This design was run with a modified .lib file in place of the original IHP SG13G2 PDK's. Gate delays, capacitances and power were changed (see the excerpt below), so these are not the results of the original IHP SG13G2. The PDK's .lef, .gds and wire RC files are unchanged.

[src/rtl/wb_cmd_master.sv]
// wb_cmd_master: single-outstanding pipelined Wishbone B4 initiator fed by a
// valid/ready command stream; handles stall, ack, err, rty and a cyc timeout.
// Ports: clk_i/rst_n_i, cmd_* command in, rsp_* response out, wb_* master bus.
// Build option WB_CMD_MASTER_STATS_EN adds stat_ok_o/stat_err_o/stat_retry_o.
module wb_cmd_master #(
  parameter int TIMEOUT   = 255,
  parameter int MAX_RETRY = 3
) (
  input  logic        clk_i,
  input  logic        rst_n_i,
  input  logic        cmd_valid_i,
  output logic        cmd_ready_o,
  input  logic        cmd_we_i,
  input  logic [31:0] cmd_adr_i,
  input  logic [31:0] cmd_dat_i,
  input  logic [3:0]  cmd_sel_i,
  output logic        rsp_valid_o,
  input  logic        rsp_ready_i,
  output logic [31:0] rsp_dat_o,
  output logic        rsp_err_o,
  output logic        rsp_timeout_o,
  output logic        wb_cyc_o,
  output logic        wb_stb_o,
  output logic        wb_we_o,
  output logic [31:0] wb_adr_o,
  output logic [3:0]  wb_sel_o,
  output logic [31:0] wb_dat_o,
  input  logic [31:0] wb_dat_i,
  input  logic        wb_ack_i,
  input  logic        wb_err_i,
  input  logic        wb_rty_i,
  input  logic        wb_stall_i
`ifdef WB_CMD_MASTER_STATS_EN
  ,
  output logic [15:0] stat_ok_o,
  output logic [15:0] stat_err_o,
  output logic [15:0] stat_retry_o
`endif
);

  localparam int TW = (TIMEOUT > 0) ? $clog2(TIMEOUT + 1) : 1;
  localparam int RW = (MAX_RETRY > 0) ? $clog2(MAX_RETRY + 1) : 1;

  typedef enum logic [2:0] {
    S_IDLE, S_REQ, S_WAIT, S_BACKOFF, S_RSP
  } state_e;

  state_e        state_q;
  logic          we_q;
  logic [31:0]   adr_q;
  logic [31:0]   dat_q;
  logic [3:0]    sel_q;
  logic [RW-1:0] retry_q;
  logic [TW-1:0] tmo_q;
  logic          cyc_q;
  logic          stb_q;
  logic          cmd_ready_q;
  logic          rsp_valid_q;
  logic          rsp_err_q;
  logic          rsp_tmo_q;
  logic [31:0]   rsp_dat_q;

  logic busy, rty_ok, tmo_hit;
  logic ev_ok, ev_err, ev_tmo, ev_retry;

  // Outcome of the current bus cycle, err > rty > ack > timeout.
  always_comb begin
    busy     = (state_q == S_REQ) || (state_q == S_WAIT);
    rty_ok   = retry_q < RW'(MAX_RETRY);
    tmo_hit  = (TIMEOUT != 0) && (tmo_q == TW'(TIMEOUT - 1));
    ev_retry = busy && !wb_err_i && wb_rty_i && rty_ok;
    ev_ok    = busy && !wb_err_i && !wb_rty_i && wb_ack_i;
    ev_tmo   = busy && !wb_err_i && !wb_rty_i && !wb_ack_i
               && tmo_hit;
    ev_err   = busy && (wb_err_i || (wb_rty_i && !rty_ok) || ev_tmo);
  end

  always_ff @(posedge clk_i or negedge rst_n_i) begin
    if (!rst_n_i) begin
      state_q     <= S_IDLE;
      we_q        <= 1'b0;
      adr_q       <= '0;
      dat_q       <= '0;
      sel_q       <= '0;
      retry_q     <= '0;
      tmo_q       <= '0;
      cyc_q       <= 1'b0;
      stb_q       <= 1'b0;
      cmd_ready_q <= 1'b1;
      rsp_valid_q <= 1'b0;
      rsp_err_q   <= 1'b0;
      rsp_tmo_q   <= 1'b0;
      rsp_dat_q   <= '0;
    end else begin
      unique case (state_q)
        S_IDLE: begin
          if (cmd_valid_i) begin
            we_q        <= cmd_we_i;
            adr_q       <= cmd_adr_i;
            dat_q       <= cmd_dat_i;
            sel_q       <= cmd_sel_i;
            retry_q     <= '0;
            tmo_q       <= '0;
            cyc_q       <= 1'b1;
            stb_q       <= 1'b1;
            cmd_ready_q <= 1'b0;
            state_q     <= S_REQ;
          end
        end
        S_REQ, S_WAIT: begin
          tmo_q <= tmo_q + TW'(1);
          if (state_q == S_REQ && !wb_stall_i) begin
            stb_q   <= 1'b0;
            state_q <= S_WAIT;
          end
          if (ev_retry) begin
            retry_q <= retry_q + RW'(1);
            cyc_q   <= 1'b0;
            stb_q   <= 1'b0;
            state_q <= S_BACKOFF;
          end else if (ev_ok || ev_err) begin
            cyc_q       <= 1'b0;
            stb_q       <= 1'b0;
            rsp_valid_q <= 1'b1;
            rsp_err_q   <= ev_err;
            rsp_tmo_q   <= ev_tmo;
            rsp_dat_q   <= (ev_ok && !we_q) ? wb_dat_i : '0;
            state_q     <= S_RSP;
          end
        end
        S_BACKOFF: begin
          cyc_q   <= 1'b1;
          stb_q   <= 1'b1;
          tmo_q   <= '0;
          state_q <= S_REQ;
        end
        S_RSP: begin
          if (rsp_ready_i) begin
            rsp_valid_q <= 1'b0;
            rsp_err_q   <= 1'b0;
            rsp_tmo_q   <= 1'b0;
            rsp_dat_q   <= '0;
            cmd_ready_q <= 1'b1;
            state_q     <= S_IDLE;
          end
        end
        default: state_q <= S_IDLE;
      endcase
    end
  end

  assign cmd_ready_o   = cmd_ready_q;
  assign rsp_valid_o   = rsp_valid_q;
  assign rsp_err_o     = rsp_err_q;
  assign rsp_timeout_o = rsp_tmo_q;
  assign rsp_dat_o     = rsp_dat_q;
  assign wb_cyc_o      = cyc_q;
  assign wb_stb_o      = stb_q;
  assign wb_we_o       = we_q;
  assign wb_adr_o      = adr_q;
  assign wb_sel_o      = sel_q;
  assign wb_dat_o      = dat_q;

`ifdef WB_CMD_MASTER_STATS_EN
  logic [15:0] ok_q, err_q, rt_q;

  always_ff @(posedge clk_i or negedge rst_n_i) begin
    if (!rst_n_i) begin
      ok_q  <= '0;
      err_q <= '0;
      rt_q  <= '0;
    end else begin
      if (ev_ok && ok_q != 16'hFFFF)
        ok_q <= ok_q + 16'd1;
      if (ev_err && err_q != 16'hFFFF)
        err_q <= err_q + 16'd1;
      if (ev_retry && rt_q != 16'hFFFF)
        rt_q <= rt_q + 16'd1;
    end
  end

  assign stat_ok_o    = ok_q;
  assign stat_err_o   = err_q;
  assign stat_retry_o = rt_q;
`endif

endmodule
[config.mk]
export PLATFORM = ihp-sg13g2
export DESIGN_NAME = wb_cmd_master
export DESIGN_NICKNAME = d
export VERILOG_FILES = /design/src/rtl/wb_cmd_master.sv
export SDC_FILE = /design/constraint.sdc
export NUM_CORES = 1
export LEC_CHECK = 0
export BUFFER_PORTS_ARGS = -buffer_cell sg13g2_buf_2
export CAP_MARGIN = 10
export CORE_ASPECT_RATIO = 2
export CORE_UTILIZATION = 45
export CTS_BUF_LIST = sg13g2_buf_16
export DETAILED_ROUTE_END_ITERATION = 12
export HOLD_SLACK_MARGIN = 0.12
export LIB_FILES = /design/modified/sg13g2_stdcell_typ_1p20V_25C.lib
export PLACE_DENSITY = 0.76
export SLEW_MARGIN = 20
export SYNTH_ARGS = -nofsm -noshare
export SYNTH_HDL_FRONTEND = slang
export SYNTH_SLANG_ARGS = --single-unit
export TNS_END_PERCENT = 20
[constraint.sdc]
create_clock -name clk_i -period 1.6 [get_ports clk_i]
set_input_delay 0.32 -clock clk_i [delete_from_list [all_inputs] [get_ports clk_i]]
set_output_delay 0.32 -clock clk_i [all_outputs]
set_load 0.01 [all_outputs]
[ihp-sg13g2_excerpts/config.mk]
# Excerpt of ihp-sg13g2/config.mk
# The design's config.mk overrides what is set with ?=.
export DONT_USE_CELLS += \
sg13g2_lgcp_1 \
sg13g2_sighold \
sg13g2_slgcp_1 \
sg13g2_dfrbp_2
export IO_PLACER_V ?= Metal2
export IO_PLACER_H ?= Metal3
export CORE_MARGIN ?= 17.5
export PLACE_DENSITY ?= 0.65
export MIN_ROUTING_LAYER    ?= Metal2
export MAX_ROUTING_LAYER    ?= Metal5
[ihp-sg13g2_excerpts/tech.lef]
# Excerpt of ihp-sg13g2/lef/sg13g2_tech.lef
LAYER Metal1
  TYPE ROUTING ;
  DIRECTION HORIZONTAL ;
  PITCH 0.42 ;
  WIDTH 0.16 ;
END Metal1
LAYER Metal2
  TYPE ROUTING ;
  DIRECTION VERTICAL ;
  PITCH 0.48 ;
  WIDTH 0.20 ;
END Metal2
LAYER Metal3
  TYPE ROUTING ;
  DIRECTION HORIZONTAL ;
  PITCH 0.42 ;
  WIDTH 0.20 ;
END Metal3
LAYER Metal4
  TYPE ROUTING ;
  DIRECTION VERTICAL ;
  PITCH 0.48 ;
  WIDTH 0.20 ;
END Metal4
LAYER Metal5
  TYPE ROUTING ;
  DIRECTION HORIZONTAL ;
  PITCH 0.42 ;
  WIDTH 0.20 ;
END Metal5
# Excerpt of ihp-sg13g2/lef/sg13g2_stdcell.lef
SITE CoreSite
  CLASS CORE ;
  SIZE 0.48 BY 3.78 ;
END CoreSite
[ihp-sg13g2_excerpts/setRC.tcl]
# Excerpt of ihp-sg13g2/setRC.tcl
# Resistance in kohm and capacitance in pF, per um of wire. Final timing uses extracted values instead.
set_layer_rc -layer Metal2 -resistance 2.53519E-03 -capacitance 1.69121E-04
set_layer_rc -layer Metal3 -resistance 1.54329E-03 -capacitance 1.82832E-04
set_layer_rc -layer Metal4 -resistance 6.31424E-04 -capacitance 1.66454E-04
set_layer_rc -layer Metal5 -resistance 6.84051E-04 -capacitance 8.57431E-05
set_wire_rc -signal -resistance 2.07259E-03 -capacitance 1.73072E-04
set_wire_rc -clock -resistance 2.48603E-03 -capacitance 1.44812E-04
[ihp-sg13g2_excerpts/modified/cells.lib]
/* Modified .lib (not the original IHP SG13G2 values) */
/* Excerpt of the modified library that the flow read. Cells: for some kinds of gate, the type with
   the most instances after synthesis of run 1. It also covers part of the worst setup path after
   layout of run 1. Some of that path's arcs have their delay table, with only the index points near
   the path's slews and loads. Of an arc's conditions, only those that set its delay on the path are
   kept. The other tables are samples, cut to their first index points. Everything else is left out.
   */
/* /design/modified/sg13g2_stdcell_typ_1p20V_25C.lib (modified) */
library (sg13g2_stdcell_typ_1p20V_25C) {
  delay_model : table_lookup;
  capacitive_load_unit (1,pf);
  leakage_power_unit : "1pW";
  time_unit : "1ns";
  voltage_unit : "1V";
  nom_voltage : 1.2;
  power_lut_template (POWER_7x7ds1) {
    variable_1 : input_transition_time;
    variable_2 : total_output_net_capacitance;
  }
  lu_table_template (TIMING_DELAY_7x7ds1) {
    variable_1 : input_net_transition;
    variable_2 : total_output_net_capacitance;
  }
  power_lut_template (passive_POWER_7x1ds1) {
    variable_1 : input_transition_time;
  }
  cell (sg13g2_a21oi_1) {
    area : 9.072;
    cell_leakage_power : 129.359;
    pin (Y) {
      direction : "output";
      function : "!((A1*A2)+B1)";
      timing () {
        related_pin : "A1";
        timing_sense : negative_unate;
        timing_type : combinational;
        cell_rise (TIMING_DELAY_7x7ds1) {
          index_1 ("0.0186, 0.0966");
          index_2 ("0.001, 0.0234, 0.039");
          values ( \
            "0.0501939, 0.191212, 0.287548", \
            "0.0777331, 0.225943, 0.322732" \
          );
        }
      }
    }
    pin (A1) {
      direction : "input";
      capacitance : 0.00247141;
    }
    pin (A2) {
      direction : "input";
      capacitance : 0.00250058;
    }
    pin (B1) {
      direction : "input";
      capacitance : 0.0023602;
    }
  }
  cell (sg13g2_and2_1) {
    area : 9.072;
    pin (X) {
      direction : "output";
      function : "(A*B)";
      timing () {
        related_pin : "A";
        timing_sense : positive_unate;
        timing_type : combinational;
        cell_rise (TIMING_DELAY_7x7ds1) {
          index_1 ("0.0186, 0.0966");
          index_2 ("0.001, 0.0234");
          values ( \
            "0.117347, 0.239095", \
            "0.174322, 0.297794" \
          );
        }
      }
    }
    pin (A) {
      direction : "input";
      capacitance : 0.00261884;
    }
    pin (B) {
      direction : "input";
      capacitance : 0.0026122;
    }
  }
  cell (sg13g2_and3_1) {
    area : 12.7008;
    cell_leakage_power : 302.124;
    pin (X) {
      direction : "output";
      function : "(A*B*C)";
    }
    pin (A) {
      direction : "input";
      capacitance : 0.00261179;
    }
    pin (B) {
      direction : "input";
      capacitance : 0.00258984;
    }
    pin (C) {
      direction : "input";
      capacitance : 0.00259815;
    }
  }
  cell (sg13g2_buf_1) {
    area : 7.2576;
    cell_leakage_power : 144.515;
    pin (X) {
      direction : "output";
      function : "A";
    }
    pin (A) {
      direction : "input";
      capacitance : 0.00203705;
    }
  }
  cell (sg13g2_buf_2) {
    area : 9.072;
    pin (X) {
      direction : "output";
      function : "A";
      timing () {
        related_pin : "A";
        timing_sense : positive_unate;
        timing_type : combinational;
        cell_rise (TIMING_DELAY_7x7ds1) {
          index_1 ("0.174, 0.3294");
          index_2 ("0.001, 0.0468, 0.078");
          values ( \
            "0.124797, 0.201855, 0.248266", \
            "0.16196, 0.2435, 0.289155" \
          );
        }
      }
    }
    pin (A) {
      direction : "input";
      capacitance : 0.00235733;
    }
  }
  cell (sg13g2_dfrbpq_1) {
    area : 48.9888;
    cell_leakage_power : 689.197;
    pin (Q) {
      direction : "output";
      function : "IQ";
    }
    pin (CLK) {
      direction : "input";
      capacitance : 0.00227114;
      internal_power () {
        rise_power (passive_POWER_7x1ds1) {
          index_1 ("0.0186, 0.0966");
          values ( \
            "0.0128143, 0.0123662" \
          );
        }
      }
    }
    pin (D) {
      direction : "input";
      capacitance : 0.00116409;
    }
    pin (RESET_B) {
      direction : "input";
      capacitance : 0.00417106;
    }
    ff (IQ,IQN) {
      clear : "RESET_B'";
      clocked_on : "CLK";
      next_state : "D";
    }
  }
  cell (sg13g2_dfrbpq_2) {
    area : 50.8032;
    pin (Q) {
      direction : "output";
      function : "IQ";
      timing () {
        related_pin : "CLK";
        timing_sense : non_unate;
        timing_type : rising_edge;
        cell_fall (TIMING_DELAY_7x7ds1) {
          index_1 ("0.0186, 0.0966");
          index_2 ("0.001, 0.0468");
          values ( \
            "0.195151, 0.268128", \
            "0.239116, 0.312009" \
          );
        }
      }
    }
    pin (CLK) {
      direction : "input";
      capacitance : 0.00227883;
    }
    pin (D) {
      direction : "input";
      capacitance : 0.00116709;
    }
    pin (RESET_B) {
      direction : "input";
      capacitance : 0.00420719;
    }
    ff (IQ,IQN) {
      clear : "RESET_B'";
      clocked_on : "CLK";
      next_state : "D";
    }
  }
  cell (sg13g2_inv_1) {
    area : 5.4432;
    cell_leakage_power : 89.4645;
    pin (Y) {
      direction : "output";
      function : "!(A)";
      timing () {
        related_pin : "A";
        timing_sense : negative_unate;
        timing_type : combinational;
        cell_rise (TIMING_DELAY_7x7ds1) {
          index_1 ("0.0186, 0.0966");
          index_2 ("0.001, 0.0234, 0.039");
          values ( \
            "0.0296132, 0.122252, 0.184517", \
            "0.0573601, 0.183426, 0.248172" \
          );
        }
      }
    }
    pin (A) {
      direction : "input";
      capacitance : 0.0025807;
    }
  }
  cell (sg13g2_mux2_1) {
    area : 18.144;
    cell_leakage_power : 320.241;
    pin (X) {
      direction : "output";
      function : "(!S*A0)+(S*A1)";
      timing () {
        related_pin : "A0";
        timing_sense : positive_unate;
        timing_type : combinational;
        cell_rise (TIMING_DELAY_7x7ds1) {
          index_1 ("0.0186, 0.0966, 0.174");
          index_2 ("0.001, 0.0234, 0.039");
          values ( \
            "0.102647, 0.1944, 0.252074", \
            "0.148788, 0.240974, 0.298773", \
            "0.180187, 0.273533, 0.331518" \
          );
        }
      }
      internal_power () {
        related_pin : "S";
        rise_power (POWER_7x7ds1) {
          index_1 ("0.0186, 0.0966");
          index_2 ("0.001, 0.0234, 0.039");
          values ( \
            "0.0107106, 0.0111597, 0.0111921", \
            "0.0106028, 0.0110291, 0.0110981" \
          );
        }
      }
    }
    pin (A0) {
      direction : "input";
      capacitance : 0.00266933;
    }
    pin (A1) {
      direction : "input";
      capacitance : 0.00276923;
    }
    pin (S) {
      direction : "input";
      capacitance : 0.0048483;
    }
  }
  cell (sg13g2_nand2_2) {
    area : 10.8864;
    cell_leakage_power : 181.472;
    pin (Y) {
      direction : "output";
      function : "!(A*B)";
      timing () {
        related_pin : "A";
        timing_sense : negative_unate;
        timing_type : combinational;
        cell_fall (TIMING_DELAY_7x7ds1) {
          index_1 ("0.0186, 0.0966, 0.174");
          index_2 ("0.001, 0.0468, 0.078");
          values ( \
            "0.0327556, 0.151615, 0.230082", \
            "0.0574238, 0.200464, 0.279885", \
            "0.0713421, 0.242895, 0.327188" \
          );
        }
      }
    }
    pin (A) {
      direction : "input";
      capacitance : 0.0065422;
    }
    pin (B) {
      direction : "input";
      capacitance : 0.00668436;
    }
  }
  cell (sg13g2_nor2_1) {
    area : 7.2576;
    cell_leakage_power : 117.751;
    pin (Y) {
      direction : "output";
      function : "!(A+B)";
    }
    pin (A) {
      direction : "input";
      capacitance : 0.00291905;
    }
    pin (B) {
      direction : "input";
      capacitance : 0.0028023;
    }
  }
  cell (sg13g2_nor4_2) {
    area : 21.7728;
    pin (Y) {
      direction : "output";
      function : "!(A+B+C+D)";
      timing () {
        related_pin : "B";
        timing_sense : negative_unate;
        timing_type : combinational;
        cell_rise (TIMING_DELAY_7x7ds1) {
          index_1 ("0.174, 0.3294, 0.6408");
          index_2 ("0.001, 0.0468");
          values ( \
            "0.293602, 0.849701", \
            "0.338649, 0.929426", \
            "0.393002, 1.07127" \
          );
        }
      }
    }
    pin (A) {
      direction : "input";
      capacitance : 0.00552852;
    }
    pin (B) {
      direction : "input";
      capacitance : 0.00548847;
    }
    pin (C) {
      direction : "input";
      capacitance : 0.00544518;
    }
    pin (D) {
      direction : "input";
      capacitance : 0.00531261;
    }
  }
  cell (sg13g2_o21ai_1) {
    area : 9.072;
    cell_leakage_power : 216.554;
    pin (Y) {
      direction : "output";
      function : "!((A1+A2)*B1)";
      timing () {
        related_pin : "B1";
        timing_sense : negative_unate;
        timing_type : combinational;
        when : "(!A1 * A2)";
        cell_rise (TIMING_DELAY_7x7ds1) {
          index_1 ("0.0186, 0.0966");
          index_2 ("0.001, 0.0234");
          values ( \
            "0.0369579, 0.146447", \
            "0.0704887, 0.207631" \
          );
        }
      }
      internal_power () {
        related_pin : "B1";
        rise_power (POWER_7x7ds1) {
          index_1 ("0.0186, 0.0966, 0.174");
          index_2 ("0.001, 0.0234");
          values ( \
            "0.00162257, 0.00211461", \
            "0.00147563, 0.00188848", \
            "0.00161769, 0.00174989" \
          );
        }
      }
    }
    pin (A1) {
      direction : "input";
      capacitance : 0.00286582;
    }
    pin (A2) {
      direction : "input";
      capacitance : 0.00283951;
    }
    pin (B1) {
      direction : "input";
      capacitance : 0.00272819;
    }
  }
  cell (sg13g2_or3_1) {
    area : 12.7008;
    cell_leakage_power : 223.119;
    pin (X) {
      direction : "output";
      function : "(A+B+C)";
      timing () {
        related_pin : "A";
        timing_sense : positive_unate;
        timing_type : combinational;
        cell_rise (TIMING_DELAY_7x7ds1) {
          index_1 ("0.0186, 0.0966");
          index_2 ("0.001, 0.0234, 0.039");
          values ( \
            "0.0716576, 0.146739, 0.195257", \
            "0.117041, 0.192559, 0.241033" \
          );
        }
      }
    }
    pin (A) {
      direction : "input";
      capacitance : 0.00223104;
    }
    pin (B) {
      direction : "input";
      capacitance : 0.00217376;
    }
    pin (C) {
      direction : "input";
      capacitance : 0.00206665;
    }
  }
  cell (sg13g2_xnor2_1) {
    area : 14.5152;
    cell_leakage_power : 346.685;
    pin (Y) {
      direction : "output";
      function : "!(A^B)";
      timing () {
        related_pin : "B";
        timing_sense : positive_unate;
        timing_type : combinational;
        when : "A";
        cell_fall (TIMING_DELAY_7x7ds1) {
          index_1 ("0.0186, 0.0966");
          index_2 ("0.001, 0.0234");
          values ( \
            "0.135247, 0.306797", \
            "0.195441, 0.371527" \
          );
        }
      }
    }
    pin (A) {
      direction : "input";
      capacitance : 0.00483474;
    }
    pin (B) {
      direction : "input";
      capacitance : 0.00437595;
    }
  }
}
The following results are with the modified .lib, not the original.
# --- Yosys cells after proc, flatten, opt, wreduce, memory -nomap -nowiden ---
# Index checks and enable logic that the tools add are counted.
classes:
  n_lt_le_gt_ge: 1
  eq_ne: 12
  muxes: 37
  addsub: 2
  n_reduce_logical: 35
op_table:
  columns: ["cell", "n"]
  rows:
  - ["32-bit two-way mux", 4]
  - ["32-bit one-hot mux with 2 select lines", 1]
  - ["8-bit one-hot mux with 3 select lines", 1]
  - ["1-bit two-way mux", 15]
  - ["3-bit two-way mux", 5]
  - ["3-bit AND reduction", 5]
  - ["3-bit one-hot mux with 4 select lines", 1]
  - ["1-bit logical AND", 11]
  - ["2-bit != test, second input constant", 5]
  - ["8-bit by 1-bit adder with 8-bit output, second input constant", 1]
  - ["8-bit == test, second input constant", 1]
  - ["8-bit two-way mux", 1]
  - ["1-bit one-hot mux with 2 select lines", 4]
  - ["3-bit by 2-bit == test with 1-bit output, second input constant", 2]
  - ["1-bit logical NOT", 6]
  - ["1-bit one-hot mux with 3 select lines", 2]
  - ["2-bit nonzero test", 3]
  - ["1-bit logical OR", 4]
  - ["2-bit two-way mux", 2]
  - ["4-bit != test, second input constant", 1]
  - ["2-bit one-hot mux with 2 select lines", 1]
  - ["2-bit AND reduction", 2]
  - ["4-bit AND reduction", 1]
  - ["3-bit by 1-bit == test with 1-bit output, second input constant", 1]
  - ["7 further kinds", 7]
totals:
  out_inout_bits: 107
  regBits: 120
  input_bits: 109

# --- Logic depth before layout (Yosys ltp) ---
# Gate-level depths: netlist of run 1.
depth:
  depth_word: 12
  mapped_depth: 9
  mapped_depth_nobuf: 5

# --- Least setup slack after synthesis of run 1 ---
# Ideal clock, no wire load.
synth_path:
  path_kind: "register -> register"
  start: "register state_q[0]"
  end: "register rsp_dat_q[0], in the netlist rsp_dat_o[0]"
  n_path_buf: 3
  slack_ns: -0.058
  arrival_time_ns: 1.501
  required_ns: 1.443
  stages_incl_launch_ff: 9
  synth_period_minus_slack_ns: 1.658
  setup_ns: 0.157
  cell_sequence: "dfrbpq_1 -> buf_16 -> xnor2_1 -> nor4_2 -> and2_1 -> buf_8 -> buf_16 -> nand2_2 -> o21ai_1"
synth_between:
  elab_chain_cells: 11
  word_cells_on_any_way: 25
  classes_between: "eq/ne (6); mux (4); reduce/logical (15)"
synth_lines:
  columns: ["item", "line_no", "rtl"]
  rows:
  - ["start, declared", "48", "state_e state_q;"]
  - ["start signal, assigned", "80", "state_q <= S_IDLE;"]
  - ["start signal, assigned", "107", "state_q <= S_REQ;"]
  - ["start signal, assigned", "114", "state_q <= S_WAIT;"]
  - ["3-bit by 1-bit == test with 1-bit output or 3-bit by 2-bit == test with 1-bit output (tied branches)", "68, 95", null]
  - ["1-bit logical OR", "68", "busy = (state_q == S_REQ) || (state_q == S_WAIT);"]
  - ["1-bit logical AND", "71, 72, 73", null]
  - ["1-bit logical AND", "72, 73", null]
  - ["1-bit logical AND", "73", "ev_tmo = busy && !wb_err_i && !wb_rty_i && !wb_ack_i"]
  - ["1-bit logical AND", "74", "&& tmo_hit;"]
  - ["1-bit logical OR", "75", "ev_err = busy && (wb_err_i || (wb_rty_i && !rty_ok) || ev_tmo);"]
  - ["1-bit logical AND", "75", null]
  - ["1-bit logical OR", "121", "end else if (ev_ok || ev_err) begin"]
  - ["2-bit != test (no line)", null, null]
  - ["4-bit AND reduction (no line)", null, null]
  - ["end signal, assigned", "127", "rsp_dat_q <= (ev_ok && !we_q) ? wb_dat_i : '0;"]
  - ["end, declared", "61", "logic [31:0] rsp_dat_q;"]
# Several ways; a longest one is shown, not always the timed one. The select of a mux whose other input is x is not followed.
# A chain may end at the register's enable or synchronous reset.

# --- Worst setup path in the final report of run 1 ---
layout_path:
  start: "register state_q[0]"
  end: "register rsp_dat_q[4], in the netlist rsp_dat_o[4]"
# The elaborated chain is that of the path after synthesis.

# --- Cells and area after synthesis of run 1, for the excerpt's cell types ---
synth_cells_by_type:
  columns: ["lib_cell", "n", "area_um2"]
  rows:
  - ["dfrbpq_1", 120, 5878.7]
  - ["mux2_1", 69, 1251.9]
  - ["o21ai_1", 39, 353.8]
  - ["inv_1", 39, 212.3]
  - ["nand2_2", 30, 326.6]
  - ["nor2_1", 17, 123.4]
  - ["buf_1", 12, 87.1]
  - ["a21oi_1", 11, 99.8]
  - ["xnor2_1", 5, 72.6]
  - ["buf_2", 4, 36.3]
  - ["and3_1", 3, 38.1]
  - ["and2_1", 3, 27.2]
  - ["nor4_2", 2, 43.5]
  - ["or3_1", 1, 12.7]
  - ["types not in the excerpt (16)", 52, 649.5]
  - ["total", 407, 9213.5]

# --- Worst setup path after layout of run 1, arc by arc ---
# Loads are pin plus wire capacitance. Wire resistance can move a delay away from a plain table lookup.
layout_launch:
  path_kind: "register -> register"
  launch_clk_at_ns: 0.2830
layout_arcs:
  columns: ["lib_cell", "pins", "edge_in_out", "input_wire_delay_ns", "input_transition_ns", "output_load_pF", "cell_delay_ns"]
  rows:
  - ["dfrbpq_2", "CLK -> Q", "rise -> fall", 0.0000, 0.0196, 0.0174, 0.2216]
  - ["xnor2_1", "B -> Y", "fall -> fall", 0.0004, 0.0461, 0.0134, 0.2525]
  - ["nor4_2", "B -> Y", "fall -> rise", 0.0002, 0.1790, 0.0061, 0.3574]
  - ["buf_2", "A -> X", "rise -> rise", 0.0001, 0.2405, 0.0135, 0.1621]
  - ["and2_1", "A -> X", "rise -> rise", 0.0003, 0.0489, 0.0103, 0.1902]
  - ["buf_8", "A -> X", "rise -> rise", 0.0001, 0.0971, 0.0978, 0.1386]
  - ["buf_16", "A -> X", "rise -> rise", 0.0038, 0.0664, 0.0663, 0.0972]
  - ["nand2_2", "A -> Y", "rise -> fall", 0.0012, 0.0333, 0.0049, 0.0479]
  - ["o21ai_1", "B1 -> Y", "fall -> rise", 0.0000, 0.0346, 0.0045, 0.0618]
layout_path_end:
  arrival_time_ns: 1.8186
  required_ns: 1.7171
  slack_ns: -0.1015

The following results are with the modified .lib, not the original.
==> flow_metrics.tcl, run 1 <==
set metrics [dict create \
    run_status "finished with violations" \
    violations "fanout limit, setup timing" \
    total_leakage_power_nw 741 \
    max_fanout_violation_count 1 \
    routedLengthmetal2_mm 11.4 \
    design.final.nets 839 \
    cts_inserted_buffers 49 \
    tap_cells 0 \
    final_layout_size_suffix_gt1_frac 0.456 \
    finish.cell_count_without_fillers 737 \
    cts-hold-fix-buffers 0 \
    ant_nets 0 \
    route.detailed.vias_per_inst 5.44 \
    tightestPinTransition_ns 0.283 \
    yosysSeqAreaShare 0.638 \
    route.metal3.wl_mm 9.08 \
    grt.metal4_usage 0.00311 \
    post_synth.cell_area_avg_um2 22.6 \
    clock_skew_ns 0.00915 \
    drcViolationCount 0 \
    placement_rows 53 \
    core_area_um2 20200 \
    grt-ovfl-total 0 \
    worst_setup_path_start_kind "flip-flop" \
    fin_ws_ns -0.101 \
    chipWidth_um 136 \
    rsz_0062_raised_after_global_routing "yes" \
    timing_max_transition_violations_final 0 \
    cts.path.max_buffers 3 \
    area_grow_syn2layout_pct 51.5 \
    synth_warnings 1 \
    final_setup_violating_endpoints 33 \
    die_area_um2 32300 \
    hold_vio_cnt_final 0 \
    syn_inst 407 \
    cts-htree-levels 5 \
    metal2_usage 0.224 \
    drt-initial-drc-count 224 \
    numClockSinks 120 \
    cp.arrival_ns 1.82 \
    grt_antenna_before_repair 0 \
    netlist_area_um2 9210 \
    synth_most_common_cell "sg13g2_dfrbpq_1" \
    cp-end-kind "flip-flop" \
    synth_commonest_cells "sg13g2_dfrbpq_1 (120), sg13g2_mux2_1 (69), sg13g2_inv_1 (39), sg13g2_o21ai_1 (39), sg13g2_nand2_2 (30)" \
    min_path_type "in2reg" \
    metal3_grt_util 0.132 \
    timing.slew.headroom 0.887 \
    synth.net_count 516 \
    cap_violations 0 \
    fmaxAchievable_mhz 588 \
    grt_start_max_net_pins 17 \
    die_height_um 237 \
    placed_cells 670 \
    register_area_um2 5890 \
    gr-max-usage-layer "Metal2" \
    gp_routability_congestion 0.578 \
    pin_count 216 \
    netlist.top_cell.by_area "sg13g2_dfrbpq_1" \
    synth_top_area_share 0.638 \
    fillers 854 \
    num_vias 4009 \
    drt-pass1-iter-count 4 \
    r2r_slack_ns -0.10 \
    pwr_density_cell_nw_per_um2 1260 \
    timing.critical_path.required_ns 1.72 \
    finalCriticalPeriod_ns 1.70 \
    worst-path-max-fanout 8 \
    worst_setup_hold_path_clk_slew_ns 0.02 \
    multiInputGateArea_um2 2810 \
    vias_in_the_first_global_route 4294 \
    pre_cts_slack_ns -0.132 \
    post_route_wl_mm 21.0 \
    synth_seq_cells 120 \
    root_buffer "sg13g2_buf_16" \
    port_buffers 215 \
    layout_worst_path_cycle_share 1.06 \
    grt_pass1_wl_mm 31.1 \
    yosysUniqueCellTypes 30 \
    worst_skew_pair.late_latency_ns 0.29 \
    wire_length_per_cell_after_detailed_routing_um 28.5 \
    antenna-diode-count 0 \
    metal4RoutedLength_um 517 \
    yosys_most_used_dff "sg13g2_dfrbpq_1" \
    groute.usage.overall 0.0875 \
    critical_setup_path_kind "reg2reg" \
    max-vdd-ir-drop_v 0.0102 \
    floorplan.initialDensity 0.456 \
    cts_tree "done" \
    detailed_place_hpwl_mm 16.4 \
    ys_top_cells_by_area "sg13g2_dfrbpq_1 (64%), sg13g2_mux2_1 (14%), sg13g2_o21ai_1 (3.8%), sg13g2_nand2_2 (3.5%), sg13g2_inv_1 (2.3%)" \
]
## metrics by stage
step	TNS (ns)	area [µm²]	util	power [mW]	hold WS, ns
after global placement	-1.73	11500	0.568	10.5	0.350
after floorplan	-1.32	9220	-	8.88	0.338
after global routing	-6.88	14000	0.691	18.1	0.195
after CTS	-1.05	13800	0.684	17.5	0.195
final	-2.44	14000	0.691	17.6	0.224
after detailed placement	-3.46	11500	0.568	10.6	0.353
## state kept, by name, indices dropped and copies added, names as in the netlist
register	flops
cmd_ready_o	1
retry_q	2
rsp_dat_o	32
rsp_err_o	1
rsp_timeout_o	1
rsp_valid_o	1
state_q	3
tmo_q	8
wb_adr_o	32
wb_cyc_o	1
wb_dat_o	32
wb_sel_o	4
wb_stb_o	1
wb_we_o	1
## placed cells by master, fill, tap and decap left out, types with 3 or more instances in the layout
master	instances
sg13g2_and3_1	3
sg13g2_buf_4	4
sg13g2_buf_16	52
sg13g2_and2_1	3
sg13g2_nand2_2	31
sg13g2_a21oi_1	11
sg13g2_dfrbpq_2	5
sg13g2_inv_1	48
sg13g2_nor4_1	3
sg13g2_nor2b_1	3
sg13g2_buf_2	232
sg13g2_o21ai_1	39
sg13g2_nor2_1	15
sg13g2_nor2_2	3
sg13g2_xnor2_1	5
sg13g2_buf_8	5
sg13g2_mux2_1	69
sg13g2_nand3_1	8
sg13g2_xor2_1	3
sg13g2_buf_1	49
sg13g2_nand2_1	15
sg13g2_dfrbpq_1	115
## area by class of cell
cell class | count | area share
repair buffers | 293 | 0.199
multi-input cells | 227 | 0.202
clock buffers | 49 | 0.159
inverters | 39 | 0.0152
flip-flops and latches | 120 | 0.422
clock inverters | 9 | 0.00351
## power breakdown
| group | internal, mW | switching, mW | total (mW) |
|---|---|---|---|
| sequential | 6.74 | 0.452 | 7.19 |
| combinational | 2.09 | 1.44 | 3.53 |
| clock | 5.59 | 1.25 | 6.84 |
| total | 14.4 | 3.14 | 17.6 |
## worst paths after layout
kind / startpoint / to / cells past startpoint
setup / recovery: state_q[0]$_DFFE_PN0P_ / rsp_dat_o[4]$_DFFE_PN0P_ / 8
hold / removal: wb_dat_i[3] / rsp_dat_o[3]$_DFFE_PN0P_ / 3
setup reg to reg: state_q[0]$_DFFE_PN0P_ / rsp_dat_o[4]$_DFFE_PN0P_ / 8
hold reg to reg: rsp_valid_o$_DFFE_PN0P_ / rsp_valid_o$_DFFE_PN0P_ / 1
max in group asynchronous: rst_n_i / wb_stb_o$_DFFE_PN0P_ / 3
min in group asynchronous: rst_n_i / wb_adr_o[2]$_DFFE_PN0P_ / 2
## per-layer routing
| layer | up-vias | share of wire |
|---|---|---|
| Metal1 | 2110 | - |
| Metal2 | 1824 | 0.54 |
| Metal3 | 73 | 0.43 |
| Metal4 | 2 | 0.025 |
| Metal5 | - | 0.000048 |
## what timing repair did
| action | CTS | global route |
|---|---|---|
| setup buffers | 5 | 4 |
| resized for setup | 5 | 21 |
| cloned | 0 | 0 |
| pin swaps | 10 | 24 |
| setup endpoints to repair | 85 | 83 |
## cells by family after synthesis
group	after synthesis	share of synthesized area
and+or+nand+nor	98	0.103
DFF	120	0.638
muxes	69	0.136
xor gates and xnor gates	8	0.0126
buffers and inverters	60	0.0587
AOI/OAI and AO/OA	52	0.0518
## worst max-delay path: stages, from the launching register on
cell	delay (ns)
sg13g2_dfrbpq_2	0.22
sg13g2_xnor2_1	0.25
sg13g2_nor4_2	0.36
sg13g2_buf_2	0.16
sg13g2_and2_1	0.19
sg13g2_buf_8	0.14
sg13g2_buf_16	0.10
sg13g2_nand2_2	0.05
sg13g2_o21ai_1	0.06
No activity file was read; power rests on OpenSTA's default activity.
==> run 2: changes to the inputs <==
--- a/config.mk
+++ b/config.mk
@@ -14,6 +14,7 @@
 export HOLD_SLACK_MARGIN = 0.12
 export LIB_FILES = /design/modified/sg13g2_stdcell_typ_1p20V_25C.lib
 export PLACE_DENSITY = 0.76
+export REMOVE_ABC_BUFFERS = 1
 export SLEW_MARGIN = 20
 export SYNTH_ARGS = -nofsm -noshare
 export SYNTH_HDL_FRONTEND = slang
The following results are with the modified .lib, not the original.
==> run 2 against run 1 <==
The run still ends with fanout limit, setup timing unresolved. First-iteration DRC count rose by 9.8%. Clock power about the same. Sequential power hardly changed. Core utilization down 0.25 points. Sequential share of layout area up 0.15 points. Final area is 0.36% lower. Via count is 2.1% higher. Flip-flop and latch count stayed put. Global-route usage rose by 0.58 points. Count of clock-buffer cells in the layout stayed put. Final cell count shrank 0.54%. Critical endpoint is now rsp_dat_o[26]$_DFFE_PN0P_.
==> flow_metrics.tcl, run 2 (same netlist as run 1, synthesis figures left out) <==
set metrics [dict create \
    area_grow_syn2layout_pct 50.9 \
    chipWidth_um 136 \
    die_height_um 237 \
    final_setup_violating_endpoints 4 \
    tap_cells 0 \
    rsz_0062_raised_after_global_routing "yes" \
    worst_setup_path_start_kind "flip-flop" \
    placement_rows 53 \
    pwr_density_cell_nw_per_um2 1260 \
    clock_skew_ns 0.0103 \
    cap_violations 0 \
    finish.utilization 0.689 \
    cp.arrival_ns 1.73 \
    root_buffer "sg13g2_buf_16" \
    finalCriticalPeriod_ns 1.61 \
    die_area_um2 32300 \
    min_path_type "in2reg" \
    layout_worst_path_cycle_share 1.00 \
    run_status "finished with violations" \
    post_route_wl_mm 22.2 \
    worst_setup_hold_path_clk_slew_ns 0.02 \
    num_vias 4094 \
    total_leakage_power_nw 741 \
    min_delay_worst_endpoint "rsp_dat_o[19]$_DFFE_PN0P_" \
    hold_vio_cnt_final 0 \
    timing.hold.worst_path_depth 3 \
    wire_length_per_cell_after_detailed_routing_um 30.3 \
    fmaxAchievable_mhz 623 \
    worst-path-max-fanout 6 \
    floorplan.initialDensity 0.456 \
    routedLengthmetal2_mm 12.7 \
    violations "fanout limit, setup timing" \
    max-vdd-ir-drop_v 0.0106 \
    final_cell_mix "sg13g2_buf_2 (227), sg13g2_dfrbpq_1 (115), sg13g2_mux2_1 (69)" \
    timing.critical_path.required_ns 1.72 \
    vias_in_the_first_global_route 4272 \
    metal4RoutedLength_um 517 \
    detailed_place_hpwl_mm 17.1 \
    tightestPinTransition_ns 0.349 \
    total_power_mw 17.6 \
    worst-r2r-cell-count 8 \
    pin_count 216 \
    grt_pass1_wl_mm 32.8 \
    gp_routability_congestion 0.579 \
    design.final.nets 836 \
    r2r_slack_ns -0.006 \
    numClockSinks 120 \
    fin_ws_ns -0.00611 \
    worst_hold_startpoint "wb_dat_i[19]" \
    cts-hold-fix-buffers 0 \
    drcViolationCount 0 \
    maxUsedRoutingLayer "Metal4" \
    max_fanout_violation_count 1 \
    drt-pass1-iter-count 4 \
    grt_antenna_before_repair 0 \
    reg2reg_from "state_q[0]$_DFFE_PN0P_" \
    grt_start_max_net_pins 17 \
    critical_setup_path_kind "reg2reg" \
    cts.path.max_buffers 3 \
    route.detailed.vias_per_inst 5.59 \
    cts-htree-levels 5 \
    drt-initial-drc-count 246 \
    cts_tree "done" \
    pre_cts_slack_ns -0.192 \
    layout_commonest_cell "sg13g2_buf_2" \
    route.metal3.wl_mm 9.00 \
    ant_nets 0 \
    cp-end-kind "flip-flop" \
    timing_max_transition_violations_final 0 \
    final_layout_size_suffix_gt1_frac 0.452 \
    r2r-end "rsp_dat_o[26]$_DFFE_PN0P_" \
    port_buffers 215 \
    grt-ovfl-total 0 \
    groute.usage.overall 0.0933 \
    antenna-diode-count 0 \
    timing.slew.headroom 0.861 \
    core_area_um2 20200 \
    cts_inserted_buffers 49 \
    worst_skew_pair.late_latency_ns 0.29 \
]
-- run 2: worst max-delay path by stage --
stage                                 to  cells after the start                   start
6_report       rsp_dat_o[26]$_DFFE_PN0P_                      8  state_q[0]$_DFFE_PN0P_
5_1_grt         rsp_dat_o[2]$_DFFE_PN0P_                      7  state_q[0]$_DFFE_PN0P_
4_1_cts             tmo_q[4]$_DFFE_PN0P_                      6  state_q[0]$_DFFE_PN0P_
3_5_place_dp      retry_q[0]$_DFFE_PN0P_                      6                wb_rty_i
3_3_place_gp        tmo_q[6]$_DFFE_PN0P_                      7             cmd_valid_i
2_1_floorplan    wb_adr_o[0]$_DFFE_PN0P_                      3  state_q[1]$_DFFE_PN0P_
-- run 2: repair_timing --
| action | CTS | global route |
|---|---|---|
| pin swaps | 0 | 13 |
| resized for setup | 6 | 16 |
| endpoints found under the setup margin | 30 | 52 |
| cloned | 0 | 0 |
| setup buffers | 1 | 6 |
-- run 2: layout make-up --
cell class                 count  area (µm²)
fill                         859        6290
multi-input combinational    227        2830
inverter                      39         212
clock inverter                 8        43.5
timing repair buffer         290        2710
sequential                   120        5890
clock buffer                  49        2220
-- run 2: per-stage QoR --
step / instance area (µm²) / setup TNS [ns] / hold WS [ns] / cells
global route: 13900 / -2.76 / 0.195 / 733
CTS: 13800 / -0.0222 / 0.196 / 727
floorplan: 8890 / -195.85 / 0.338 / 386
finish: 13900 / -0.0142 / 0.221 / 733
detailed placement: 11500 / -1.76 / 0.350 / 669
global placement: 11500 / -0.243 / 0.341 / 669
-- run 2: where the power goes --
group	internal (mW)	total (mW)	switching, mW
logic	2.03	3.51	1.48
clock network	5.59	6.87	1.28
registers	6.74	7.18	0.440
total	14.4	17.6	3.21
-- run 2: per-layer routing --
| metal | up-vias | GRT usage |
|---|---|---|
| Metal5 | - | 0 |
| Metal4 | 0 | 0 |
| Metal3 | 84 | 0.128 |
| Metal2 | 1901 | 0.258 |
| Metal1 | 2109 | - |
-- run 2: worst max-delay path: stages, from the launching register on --
cell and delay [ns]:
sg13g2_dfrbpq_2 0.22, sg13g2_xnor2_1 0.25, sg13g2_nor4_2 0.28, sg13g2_and2_1 0.30
sg13g2_buf_8 0.13, sg13g2_buf_8 0.08, sg13g2_buf_16 0.07, sg13g2_nand2_2 0.04
sg13g2_o21ai_1 0.06
